[config.mk]
export PLATFORM = ihp-sg13g2
export DESIGN_NAME = ahb_gb_master
export DESIGN_NICKNAME = d
export VERILOG_FILES = /design/src/rtl/jtag_types_pkg.sv /design/src/rtl/ahb_size_decode.sv /design/src/rtl/ahb_gb_master.sv
export SDC_FILE = /design/constraint.sdc
export NUM_CORES = 1
export LEC_CHECK = 0
export BUFFER_PORTS_ARGS = -buffer_cell sg13g2_buf_2
export CAP_MARGIN = 25
export CORE_MARGIN = 20
export CORE_UTILIZATION = 39
export DETAILED_ROUTE_END_ITERATION = 6
export GPL_TIMING_DRIVEN = 0
export PLACE_DENSITY = 0.68
export SYNTH_ARGS = -nofsm -noshare
export SYNTH_HDL_FRONTEND = slang
export SYNTH_HIERARCHICAL = 1
export SYNTH_SLANG_ARGS = --single-unit
export TNS_END_PERCENT = 20
[constraint.sdc]
create_clock -name AFT_CLK -period 1.2 [get_ports AFT_CLK]
set_input_delay 0.12 -clock AFT_CLK [delete_from_list [all_inputs] [get_ports AFT_CLK]]
set_output_delay 0.12 -clock AFT_CLK [all_outputs]
set_load 0.05 [all_outputs]
[src/rtl/jtag_types_pkg.sv]
// ----------------------------------------------------------------------------
// jtag_types_pkg
// Shared types and constants for the debug access path. This slice carries the
// pieces used by the AHB generic-bus master: its FSM state type and the AHB-Lite
// encodings it drives.
// ----------------------------------------------------------------------------
package jtag_types_pkg;

    typedef enum logic [1:0] {
        S_IDLE = 2'b00,
        S_ADDR = 2'b01,
        S_DATA = 2'b10,
        S_DONE = 2'b11
    } ahb_gb_state_t;

    localparam logic [1:0] HTRANS_IDLE   = 2'b00;
    localparam logic [1:0] HTRANS_NONSEQ = 2'b10;

    localparam logic [2:0] HSIZE_BYTE    = 3'b000;
    localparam logic [2:0] HSIZE_HALF    = 3'b001;
    localparam logic [2:0] HSIZE_WORD    = 3'b010;

    localparam logic [2:0] HBURST_SINGLE = 3'b000;

endpackage

[src/rtl/ahb_size_decode.sv]
// ----------------------------------------------------------------------------
// ahb_size_decode
// Maps the AP's lane enables onto an AHB transfer size and the low two address
// bits. byte_en 0000 denotes a byte access addressed by addr[1:0]; patterns
// that are not a naturally aligned byte/half/word fall back to a word access.
// Ports:
//   i_byte_en  [3:0]  lane enables from the request
//   i_addr_lo  [1:0]  request address bits [1:0]
//   o_hsize    [2:0]  AHB HSIZE
//   o_addr_lo  [1:0]  HADDR[1:0] to drive
// ----------------------------------------------------------------------------
module ahb_size_decode
    import jtag_types_pkg::*;
(
    input  logic [3:0] i_byte_en,
    input  logic [1:0] i_addr_lo,
    output logic [2:0] o_hsize,
    output logic [1:0] o_addr_lo
);

    always_comb begin
        o_hsize   = HSIZE_WORD;
        o_addr_lo = 2'b00;
        case (i_byte_en)
            4'b1111: begin o_hsize = HSIZE_WORD; o_addr_lo = 2'b00;     end
            4'b0011: begin o_hsize = HSIZE_HALF; o_addr_lo = 2'b00;     end
            4'b1100: begin o_hsize = HSIZE_HALF; o_addr_lo = 2'b10;     end
            4'b0001: begin o_hsize = HSIZE_BYTE; o_addr_lo = 2'b00;     end
            4'b0010: begin o_hsize = HSIZE_BYTE; o_addr_lo = 2'b01;     end
            4'b0100: begin o_hsize = HSIZE_BYTE; o_addr_lo = 2'b10;     end
            4'b1000: begin o_hsize = HSIZE_BYTE; o_addr_lo = 2'b11;     end
            4'b0000: begin o_hsize = HSIZE_BYTE; o_addr_lo = i_addr_lo; end
            default: begin o_hsize = HSIZE_WORD; o_addr_lo = 2'b00;     end
        endcase
    end

endmodule

[src/rtl/ahb_gb_master.sv]
// ----------------------------------------------------------------------------
// ahb_gb_master
// Bridges the access point's generic-bus request onto a single-master AHB-Lite
// bus. Each request becomes one non-pipelined SINGLE transfer:
// IDLE -> ADDR (NONSEQ until HREADY) -> DATA (until HREADY or timeout) -> DONE.
// busy drops for exactly the DONE cycle; error qualifies that cycle.
// Ports:
//   AFT_CLK, nRST            clock, async active-low reset
//   ren, wen                 request strobes (wen wins), held until busy=0
//   addr, wdata, byte_en     request payload, sampled only in IDLE
//   rdata, busy, error       AP completion interface
//   HTRANS..HWDATA           AHB-Lite master outputs
//   HRDATA, HREADY, HRESP    AHB-Lite slave response
// ----------------------------------------------------------------------------
module ahb_gb_master
    import jtag_types_pkg::*;
#(
    parameter logic [3:0] HPROT_VAL      = 4'b0011,
    parameter int         TIMEOUT_CYCLES = 256
) (
    input  logic        AFT_CLK,
    input  logic        nRST,
    input  logic        ren,
    input  logic        wen,
    input  logic [31:0] addr,
    input  logic [31:0] wdata,
    input  logic [3:0]  byte_en,
    output logic [31:0] rdata,
    output logic        busy,
    output logic        error,
    output logic [1:0]  HTRANS,
    output logic        HWRITE,
    output logic [31:0] HADDR,
    output logic [2:0]  HSIZE,
    output logic [2:0]  HBURST,
    output logic [3:0]  HPROT,
    output logic [31:0] HWDATA,
    input  logic [31:0] HRDATA,
    input  logic        HREADY,
    input  logic        HRESP
);

    localparam int CNT_RAW = $clog2(TIMEOUT_CYCLES + 1);
    localparam int CNT_W   = (CNT_RAW < 1) ? 1 : CNT_RAW;
    localparam logic [CNT_W-1:0] CNT_MAX = CNT_W'(TIMEOUT_CYCLES);
    localparam logic [CNT_W:0]   CNT_LIM = (CNT_W+1)'(TIMEOUT_CYCLES);
    localparam bit               TO_EN   = (TIMEOUT_CYCLES != 0);

    ahb_gb_state_t    r_state;
    ahb_gb_state_t    w_state_nxt;
    logic             r_dir;
    logic [31:0]      r_haddr;
    logic [2:0]       r_hsize;
    logic [31:0]      r_wdata;
    logic [31:0]      r_rdata;
    logic             r_err;
    logic [CNT_W-1:0] r_cnt;

    logic             w_latch;
    logic             w_cap;
    logic             w_err_d;
    logic             w_timeout;
    logic [CNT_W:0]   w_cnt_inc;
    logic [2:0]       w_hsize;
    logic [1:0]       w_addr_lo;

    ahb_size_decode u_size_decode (
        .i_byte_en (byte_en),
        .i_addr_lo (addr[1:0]),
        .o_hsize   (w_hsize),
        .o_addr_lo (w_addr_lo)
    );

    // Timeout fires on the data-phase cycle in which the count would reach
    // the limit, so the abort lands exactly TIMEOUT_CYCLES cycles into DATA.
    assign w_cnt_inc = {1'b0, r_cnt} + {{CNT_W{1'b0}}, 1'b1};
    assign w_timeout = TO_EN && (w_cnt_inc >= CNT_LIM);

    always_comb begin
        w_state_nxt = r_state;
        w_latch     = 1'b0;
        w_cap       = 1'b0;
        w_err_d     = r_err;
        case (r_state)
            S_IDLE: begin
                if (wen || ren) begin
                    w_latch     = 1'b1;
                    w_state_nxt = S_ADDR;
                end
            end
            S_ADDR: begin
                if (HREADY) w_state_nxt = S_DATA;
            end
            S_DATA: begin
                // A real slave response on the limit cycle still wins over
                // the timeout.
                if (HREADY) begin
                    w_state_nxt = S_DONE;
                    w_err_d     = HRESP;
                    w_cap       = !HRESP && !r_dir;
                end else if (w_timeout) begin
                    w_state_nxt = S_DONE;
                    w_err_d     = 1'b1;
                end
            end
            S_DONE: begin
                w_state_nxt = S_IDLE;
            end
            default: w_state_nxt = S_IDLE;
        endcase
    end

    always_ff @(posedge AFT_CLK or negedge nRST) begin
        if (!nRST) begin
            r_state <= S_IDLE;
            r_dir   <= 1'b0;
            r_haddr <= '0;
            r_hsize <= '0;
            r_wdata <= '0;
            r_rdata <= '0;
            r_err   <= 1'b0;
            r_cnt   <= '0;
        end else begin
            r_state <= w_state_nxt;
            r_err   <= w_err_d;
            if (w_latch) begin
                r_dir   <= wen;
                r_haddr <= {addr[31:2], w_addr_lo};
                r_hsize <= w_hsize;
                r_wdata <= wdata;
                r_cnt   <= '0;
            end else if (r_state == S_DATA && r_cnt != CNT_MAX) begin
                r_cnt <= r_cnt + 1'b1;
            end
            if (w_cap) r_rdata <= HRDATA;
        end
    end

    assign HTRANS = (r_state == S_ADDR) ? HTRANS_NONSEQ : HTRANS_IDLE;
    assign HWRITE = (r_state == S_ADDR) && r_dir;
    assign HADDR  = r_haddr;
    assign HSIZE  = r_hsize;
    assign HBURST = HBURST_SINGLE;
    assign HPROT  = HPROT_VAL;
    assign HWDATA = r_wdata;
    assign rdata  = r_rdata;
    assign busy   = (r_state != S_DONE);
    assign error  = (r_state == S_DONE) && r_err;

endmodule

==> results of run 1 <==
-- placed cells by master, fill, tap and decap left out, drive strengths merged, types with 3 or more instances in the layout --
master	count
nor2b	4
dlygate4sd3	40
dfrbpq	112
nor3	9
nor4	3
nor2	13
nand3	6
buf	279
xnor2	3
tielo	7
nand2	7
nand4	3
o21ai	4
mux2	99
nand2b	5
-- cell usage after synthesis, drive strengths merged --
cell	instances	area share [%]
a21o	1	0.15
xor2	2	0.35
nand3	6	0.66
o21ai	4	0.44
nand2	7	0.61
inv	2	0.13
dfrbpq	112	66
nor4	3	0.53
nor2	13	1.2
a22oi	1	0.13
and2	2	0.22
mux2	99	22
or2	1	0.11
tiehi	1	0.088
or3	2	0.31
tielo	2	0.18
nor2b	4	0.44
a21oi	2	0.22
nor3	9	1.2
and3	1	0.15
or4	2	0.35
nand4	3	0.39
buf	21	3.1
xnor2	3	0.53
nand2b	5	0.55
-- area by class of cell --
type / count / area share (%)
Multi-Input combinational cell: 170 / 21.05
Tie cell: 9 / 0.5495
Inverter: 2 / 0.09159
Clock buffer: 17 / 6.304
Buffer: 21 / 2.137
Timing Repair Buffer: 281 / 23.68
Sequential cell: 112 / 46.19
-- state kept, by name, indices dropped and copies added, names as in the netlist --
register,flops
HADDR,32
HWDATA,32
rdata,32
r_cnt,9
HSIZE,3
r_state,2
r_dir,1
r_err,1
-- what timing repair did --
action,CTS,global route
resized for setup,10,2
gates cloned,0,0
endpoints found under the hold margin,8,32
setup buffers,2,0
setup endpoints to repair,79,39
hold buffers,8,32
pin swaps,1,0
-- power by group --
part	total [µW]	switching, µW	internal [µW]
logic	6590	4130	2460
clock network	3010	1020	1990
registers	8070	611	7460
total	17700	5760	11900
-- stage by stage --
step	TNS (ns)	cells	power (µW)	utilization (%)	cell area [µm²]
2_1_floorplan	0	314	12520	-	8319
3_3_place_gp	-54.41	522	14460	50.17	10210
3_5_place_dp	-5.427	553	14620	51.28	10430
4_1_cts	0	580	17720	55.85	11360
5_1_grt	0	612	18320	58.43	11890
6_report	0	612	17670	58.43	11890
-- kinds of logic after synthesis --
logic type / count (synthesis) / share of synthesized area, %
AOI/OAI and AO/OA: 8 / 0.9423
DFF: 112 / 66.30
other: 3 / 0.2631
and+or+nand+nor: 58 / 6.709
muxes: 99 / 21.71
xor gates and xnor gates: 5 / 0.8770
buffers and inverters: 23 / 3.201
-- routing by layer --
metal,part of all wire (%),routed length [µm],global-route usage [%]
Metal2,60,12250,20.35
Metal3,39,7836,10.39
Metal4,0.88,178,0
Metal5,0,0,0
-- path summary, 6_finish.rpt --
path	to	slack [ns]
max	HWDATA[17]	0.11
min	HWDATA[6]	0.02
max reg2reg	HWDATA[17]	0.11
min reg2reg	r_cnt[5]	0.31
max in group asynchronous	HADDR[31]	0.32
min in group asynchronous	rdata[9]	0.33
==> flow_summary.toml, run 1 <==
[synth]
ys.warnings.count = 4
syn-instance-count = 308
synth_cell_type_count = 31
ys_ff_latch = 112
yosysSeqAreaShare_pct = 66.30
syn_avg_cell_area_um2 = 26.87
syn_area_mm2 = 0.008275

[clock_network]
clock_sinks = 112
cts_tree = "built"
cts_root_buf = "buf_8"
clock_latency_ns = 0.29
h-tree-depth = 4
clk_path_buf_depth = 2
clk_pin_slew_worst_paths_ns = 0.03
cts_made_buffers = 17

[layout]
syn2layout_area_growth_pct = 43.63
layout.nets = 720
multi_input_area_mm2 = 0.002502
nFillCells = 983
seq_area_mm2 = 0.005490
antenna_cells = 0
final_layout_size_suffix_gt1_share_pct = 41.50

[worst_setup_path]
r2r_cells = 6
critPathLaunch = "r_state[0]"
crit_path_start_kind = "flip-flop"
required_ns = 1.37
slowest_delay_ns = 0.21
cp_num_buf_inv = 3
crit_path_frequent_cell = "buf_2"
crit_type = "reg2reg"
crit_path_cell_trace = "nor2_1 > nand2b_1 > buf_2 > buf_4 > buf_2 > mux2_1"
cp.depth = 6
slowest_stage = "dfrbpq_2"
cp_max_fo = 8
crit_arrival_ns = 1.27
worst_setup_path_end_kind = "flip-flop"
r2r_start = "r_state[0]"
cp_top_family = "buffers and inverters"

[floorplanning]
die_width_um = 185.7
dieArea_mm2 = 0.03447
coreArea_mm2 = 0.02034
pin_count = 217
rows = 37
n_tap_cell = 0
initial_core_util_pct = 40.68
die_height_um = 185.7

[global_route]
antenna_found_initial = 0
grt_pass1_wl_um = 27780
grtUsageTotal_pct = 7.398
grt_pass1_vias = 3585
grt-ovfl-total = 0
grt_max_degree = 17

[route]
vias = 3427
drtIter0Drc = 152
drc = 0
viasPerCell = 5.600
wl_um = 20270
dr.pass1.iters = 4
postRouteAntennaNets = 0
wl_per_cell_um = 33.12

[min_path]
whs_path_depth = 2
min_path_type = "in2reg"
hold_start = "wdata[6]"

[placed_design]
gp_congestion = 0.5320
port-buffer-count = 208
dpl.hpwl_um = 15800
dpl_worst_slack_ns = -0.1921

[sta]
whs_ns = 0.02218
hold_viol_final = 0
fmax_mhz = 914.5
fin_worst_skew_ns = 0.007080
drv_fanout = 1
rsz0062_at_grt = "no"
slew_headroom_pct = 89.69
slew_violations = 0
max_slew.worst_pin.slew_ns = 0.2585
final.min_clock_period_ns = 1.093
final-setup-viol-count = 0
fin_crit_sh_pct = 91.12
setup_ws_ns = 0.1065

[power]
irDropWorstVdd_uv = 11240
p_leak_uw = 0.6411
power_density_mw_per_mm2 = 1487

[flow_run]
drv_cap = 0

[status]
run_status = "finished, violations left"
failed_checks = "max-fanout violations"
Note: power is estimated with default switching activity, not from simulation.
==> run 2: changes to the inputs <==
--- a/config.mk
+++ b/config.mk
@@ -6,7 +6,8 @@
 export NUM_CORES = 1
 export LEC_CHECK = 0
 export BUFFER_PORTS_ARGS = -buffer_cell sg13g2_buf_2
-export CAP_MARGIN = 25
+export CAP_MARGIN = 20
+export CORE_ASPECT_RATIO = 0.6
 export CORE_MARGIN = 20
 export CORE_UTILIZATION = 39
 export DETAILED_ROUTE_END_ITERATION = 6
==> run 2 against run 1 <==
The flow still finishes with violations (max-fanout violations). Register-to-register slack worse by 0.03 ns. Non-clock buffer count is 4 lower. Global-route usage grew 0.12 points. Worst hold slack worse by 0.0044 ns. Sequential power about the same. Core utilization down 0.77 points. Via count is 1.7% lower. Fmax down 2.7%. Setup slack lost 0.030 ns. Count of clock-buffer cells in the layout did not move. Final area is 0.18% lower. Largest cell class unchanged. Highest routed layer is now Metal5.
==> flow_summary.toml, run 2 (synthesized netlist as in run 1, its figures left out) <==
[status]
run_status = "finished, violations left"
failed_checks = "max-fanout violations"

[global_route]
grt_pass1_wl_um = 29150
antenna_found_initial = 0
grt_max_degree = 17
grt-ovfl-total = 0
grt_pass1_vias = 3796
grtUsageTotal_pct = 7.516

[power]
irDropWorstVdd_uv = 14720
p_leak_uw = 0.6498
finalPower_uw = 17740
power_density_mw_per_mm2 = 1495

[floorplanning]
die_width_um = 228.1
n_tap_cell = 0
coreArea_mm2 = 0.02057
pin_count = 217
dieArea_mm2 = 0.03485
rows = 29
initial_core_util_pct = 40.22
die_height_um = 152.8

[route]
dr_wl_metal4_um = 154
wl_um = 20340
drtIter0Drc = 119
viasPerCell = 5.543
wl_metal2_um = 10470
drc = 0
dr.pass1.iters = 4
metal3_length_um = 9707
postRouteAntennaNets = 0
vias = 3370
wl_per_cell_um = 33.46

[layout]
final_common_cell = "buf_2"
fin_util_pct = 57.67
mostFrequentLayoutCells = "215 x buf_2, 112 x dfrbpq_1, 99 x mux2_1"
final_layout_size_suffix_gt1_share_pct = 41.61
layout.nets = 716
antenna_cells = 0
syn2layout_area_growth_pct = 43.37

[sta]
hold_viol_final = 0
fin_worst_skew_ns = 0.008797
rsz0062_at_grt = "no"
max_slew.worst_pin.slew_ns = 0.2446
fin_crit_sh_pct = 93.61
slew_headroom_pct = 90.24
final.min_clock_period_ns = 1.123
slew_violations = 0
fmax_mhz = 890.2
drv_fanout = 1
final-setup-viol-count = 0

[flow_run]
drv_cap = 0

[min_path]
hold_start = "addr[11]"
min_path_type = "in2reg"
whs_path_depth = 2
holdPathEnd = "HADDR[11]"

[worst_setup_path]
r2r_start = "r_state[0]"
required_ns = 1.37
r2r_end = "rdata[23]"
crit_arrival_ns = 1.30
crit_path_start_kind = "flip-flop"
cp_max_fo = 8
reg2reg_setup_slack_ns = 0.08
r2r_cells = 6
worst_setup_path_end_kind = "flip-flop"
crit_type = "reg2reg"

[clock_network]
cts_root_buf = "buf_8"
clk_pin_slew_worst_paths_ns = 0.03
h-tree-depth = 4
clk_path_buf_depth = 2
cts_tree = "built"
clock_sinks = 112
cts_made_buffers = 17
clock_latency_ns = 0.30

[placed_design]
port-buffer-count = 208
gp_congestion = 0.5785
dpl.hpwl_um = 16220
[run 2: changes by cell type in the layout (fill, tap and decap cells not counted)]
| cell | change |
|---|---|
| buf_2 | -4 |
| buf_1 | -3 |
| dlygate4sd3_1 | -2 |
| dfrbpq_1 | +2 |
| buf_4 | +5 |
| dfrbpq_2 | -2 |
[run 2: layout make-up]
type                       instances  area (µm²)
timing repair buffer             277        2791
clock buffer                      17       749.3
fill                            1033        8709
buffer                            21       259.5
inverter                           2       10.89
multi-input combinational        170        2502
tie                                9       65.32
sequential                       112        5487
[run 2: worst max path at each step]
stage,start,to
finish,r_state[0],rdata[23]
floorplan,r_state[0],HWRITE
detailed placement,nRST,HWDATA[8]
global route,r_state[0],rdata[23]
global placement,nRST,rdata[23]
CTS,r_state[0],rdata[7]
[run 2: critical path, cell delays in order, from the launching register on]
cell and delay [ns]:
dfrbpq_1 0.23, nand2b_1 0.14, nor3_2 0.11, buf_8 0.11, buf_8 0.07, buf_2 0.14, mux2_1 0.21
[run 2: metal layers]
metal | GRT usage (%) | vias to the layer above | share of wire [%]
Metal1 | - | 1757 | -
Metal2 | 17.14 | 1591 | 51
Metal3 | 13.22 | 20 | 48
Metal4 | 0.07557 | 2 | 0.76
Metal5 | 0 | - | 0.034
[run 2: metrics by stage]
step                setup WS, ns  instances  hold WS [ns]  instance area (µm²)  TNS, ns
floorplan                 0.1275        314        0.2170                 8319        0
global placement         -0.5290        522        0.3042                10210   -54.66
detailed placement       -0.2856        551        0.3093                10420   -13.25
CTS                      0.01626        595     0.0001984                11620        0
global route             0.01210        608     0.0002699                11860        0
finish                   0.07671        608       0.01783                11860        0
[run 2: power breakdown]
group,switching (µW),total (µW),internal [µW]
Clock,1030,3030,1990
Combinational,4140,6630,2490
Sequential,630,8080,7450
Total,5800,17700,11900
[run 2: what timing repair did]
action                     CTS  global route
hold endpoints to repair    25            13
hold buffers                25            13
setup endpoints to repair   73            70
gates cloned                 0             0
gates resized for setup      8             8
pin swaps                    1             0
setup buffers                2             0
==> run 3: changes to the inputs <==
--- a/config.mk
+++ b/config.mk
@@ -7,12 +7,14 @@
 export LEC_CHECK = 0
 export BUFFER_PORTS_ARGS = -buffer_cell sg13g2_buf_2
 export CAP_MARGIN = 20
+export CELL_PAD_IN_SITES_DETAIL_PLACEMENT = 1
+export CELL_PAD_IN_SITES_GLOBAL_PLACEMENT = 2
 export CORE_ASPECT_RATIO = 0.6
 export CORE_MARGIN = 20
-export CORE_UTILIZATION = 39
+export CORE_UTILIZATION = 33
 export DETAILED_ROUTE_END_ITERATION = 6
 export GPL_TIMING_DRIVEN = 0
-export PLACE_DENSITY = 0.68
+export PLACE_DENSITY_LB_ADDON = 0.1
 export SYNTH_ARGS = -nofsm -noshare
 export SYNTH_HDL_FRONTEND = slang
 export SYNTH_HIERARCHICAL = 1
==> run 3 against run 2 <==
The run still ends with max-fanout violations unresolved. Register-to-register slack about the same. Final area increased by 4.4%. Worst hold slack improved by 0.0010 ns. Routed wire length grew 8.6%. Via count is 2.5% higher. Sequential power about the same. Clock power is essentially flat. Non-clock buffer count is 32 higher. Critical endpoint is now rdata[24].
==> flow_summary.toml, run 3 (synthesized netlist as in run 1, its figures left out) <==
[floorplanning]
n_tap_cell = 0
die_width_um = 244.4
rows = 31
die_height_um = 162.7
coreArea_mm2 = 0.02390
pin_count = 217
initial_core_util_pct = 34.62
dieArea_mm2 = 0.03976

[global_route]
grt-ovfl-total = 0
grtUsageTotal_pct = 7.310
antenna_found_initial = 0
grt_max_degree = 17
grt_pass1_wl_um = 31770
grt_pass1_vias = 4004

[route]
dr.pass1.iters = 4
viasPerCell = 5.398
wl_per_cell_um = 34.53
wl_metal2_um = 12290
wl_um = 22100
dr_wl_metal4_um = 107
drtIter0Drc = 148
metal3_length_um = 9701
vias = 3455
drc = 0
dr.max_layer_used = "Metal4"
postRouteAntennaNets = 0

[sta]
setup_ws_ns = 0.09125
fin_crit_sh_pct = 92.40
slew_violations = 0
slew_headroom_pct = 88.96
final.min_clock_period_ns = 1.109
drv_fanout = 1
max_slew.worst_pin.slew_ns = 0.2768
final-setup-viol-count = 0
fin_worst_skew_ns = 0.006383
fmax_mhz = 901.9
rsz0062_at_grt = "no"
hold_viol_final = 0

[clock_network]
cts_root_buf = "buf_8"
clk_path_buf_depth = 2
h-tree-depth = 4
cts_made_buffers = 17
clock_sinks = 112
clk_pin_slew_worst_paths_ns = 0.03
cts_tree = "built"
clock_latency_ns = 0.30

[status]
failed_checks = "max-fanout violations"
run_status = "finished, violations left"

[placed_design]
port-buffer-count = 208
dpl_worst_slack_ns = -0.2851
dpl.hpwl_um = 17060
placed_area_mm2 = 0.01042
gp_congestion = 0.5719

[layout]
final_common_cell = "buf_2"
antenna_cells = 0
design_area_mm2 = 0.01239
mostFrequentLayoutCells = "214 x buf_2, 110 x dfrbpq_1, 99 x mux2_1"
syn2layout_area_growth_pct = 49.70
layout.nets = 748
nFillCells = 1441
final_layout_size_suffix_gt1_share_pct = 39.69

[power]
power_density_mw_per_mm2 = 1439
irDropWorstVdd_uv = 17990
p_leak_uw = 0.7809

[worst_setup_path]
worst_setup_path_end_kind = "flip-flop"
required_ns = 1.38
r2r_cells = 6
cp_max_fo = 8
crit_arrival_ns = 1.29
crit_type = "reg2reg"
crit_path_start_kind = "flip-flop"

[min_path]
min_path_type = "in2reg"
whs_path_depth = 2

[flow_run]
drv_cap = 0
==> run 3: cell count changes in the layout (fill, tap and decap cells not counted) <==
cell,before,now
dfrbpq_1,112,110
dlygate4sd3_1,38,70
buf_1,29,30
dfrbpq_2,0,2
buf_2,215,214
==> run 3: what timing repair did <==
action / in CTS / in global routing
gates resized for setup: 11 / 6
endpoints found under the setup margin: 80 / 63
pin swaps: 1 / 0
hold buffers: 55 / 15
setup buffers: 2 / 0
hold endpoints to repair: 55 / 15
==> run 3: layout make-up <==
type | instances | area, µm² | share of cell area (%)
Clock buffer | 17 | 749.3 | 6.049
Timing Repair Buffer | 309 | 3311 | 26.73
Buffer | 21 | 259.5 | 2.094
Sequential cell | 112 | 5490 | 44.32
Multi-Input combinational cell | 170 | 2502 | 20.20
Inverter | 2 | 10.89 | 0.08787
Tie cell | 9 | 65.32 | 0.5272
==> run 3: path summary, 6_finish.rpt <==
path                         endpoint       start  slack, ns
min in group asynchronous  HWDATA[26]        nRST       0.36
max in group asynchronous   HADDR[25]        nRST       0.23
hold / removal              rdata[10]  HRDATA[10]       0.02
setup / recovery            rdata[24]  r_state[0]       0.09
setup reg to reg            rdata[24]  r_state[0]       0.09
hold reg to reg              HADDR[9]    HADDR[9]       0.31
==> run 3: power by group <==
group / internal, µW / total (µW) / switching, µW
Combinational: 2540 / 6730 / 4180
Sequential: 7460 / 8070 / 610
Clock: 2000 / 3030 / 1030
==> run 3: layer usage <==
metal / up-vias / track usage, %
Metal3: 23 / 11.83
Metal1: 1824 / -
Metal4: 0 / 0
Metal2: 1608 / 18.06
Metal5: - / 0
==> run 3: worst max-delay path, cell delays in order, from the launching register on <==
cell,delay [ns]
dfrbpq_2,0.22
nand2b_1,0.12
nor3_2,0.11
buf_8,0.11
buf_8,0.07
buf_2,0.15
mux2_1,0.20
==> run 3: through the flow <==
step / hold WS (ns) / setup TNS (ns) / instances / total power (µW) / utilization [%]
5_1_grt: 0.003178 / 0 / 640 / 18520 / 51.83
4_1_cts: 0.0002026 / 0 / 625 / 17910 / 50.69
6_report: 0.01886 / 0 / 640 / 17820 / 51.83
2_1_floorplan: 0.2170 / 0 / 314 / 12520 / -
3_3_place_gp: 0.3077 / -61.07 / 522 / 14540 / 42.69
3_5_place_dp: 0.3089 / -16.54 / 551 / 14690 / 43.58
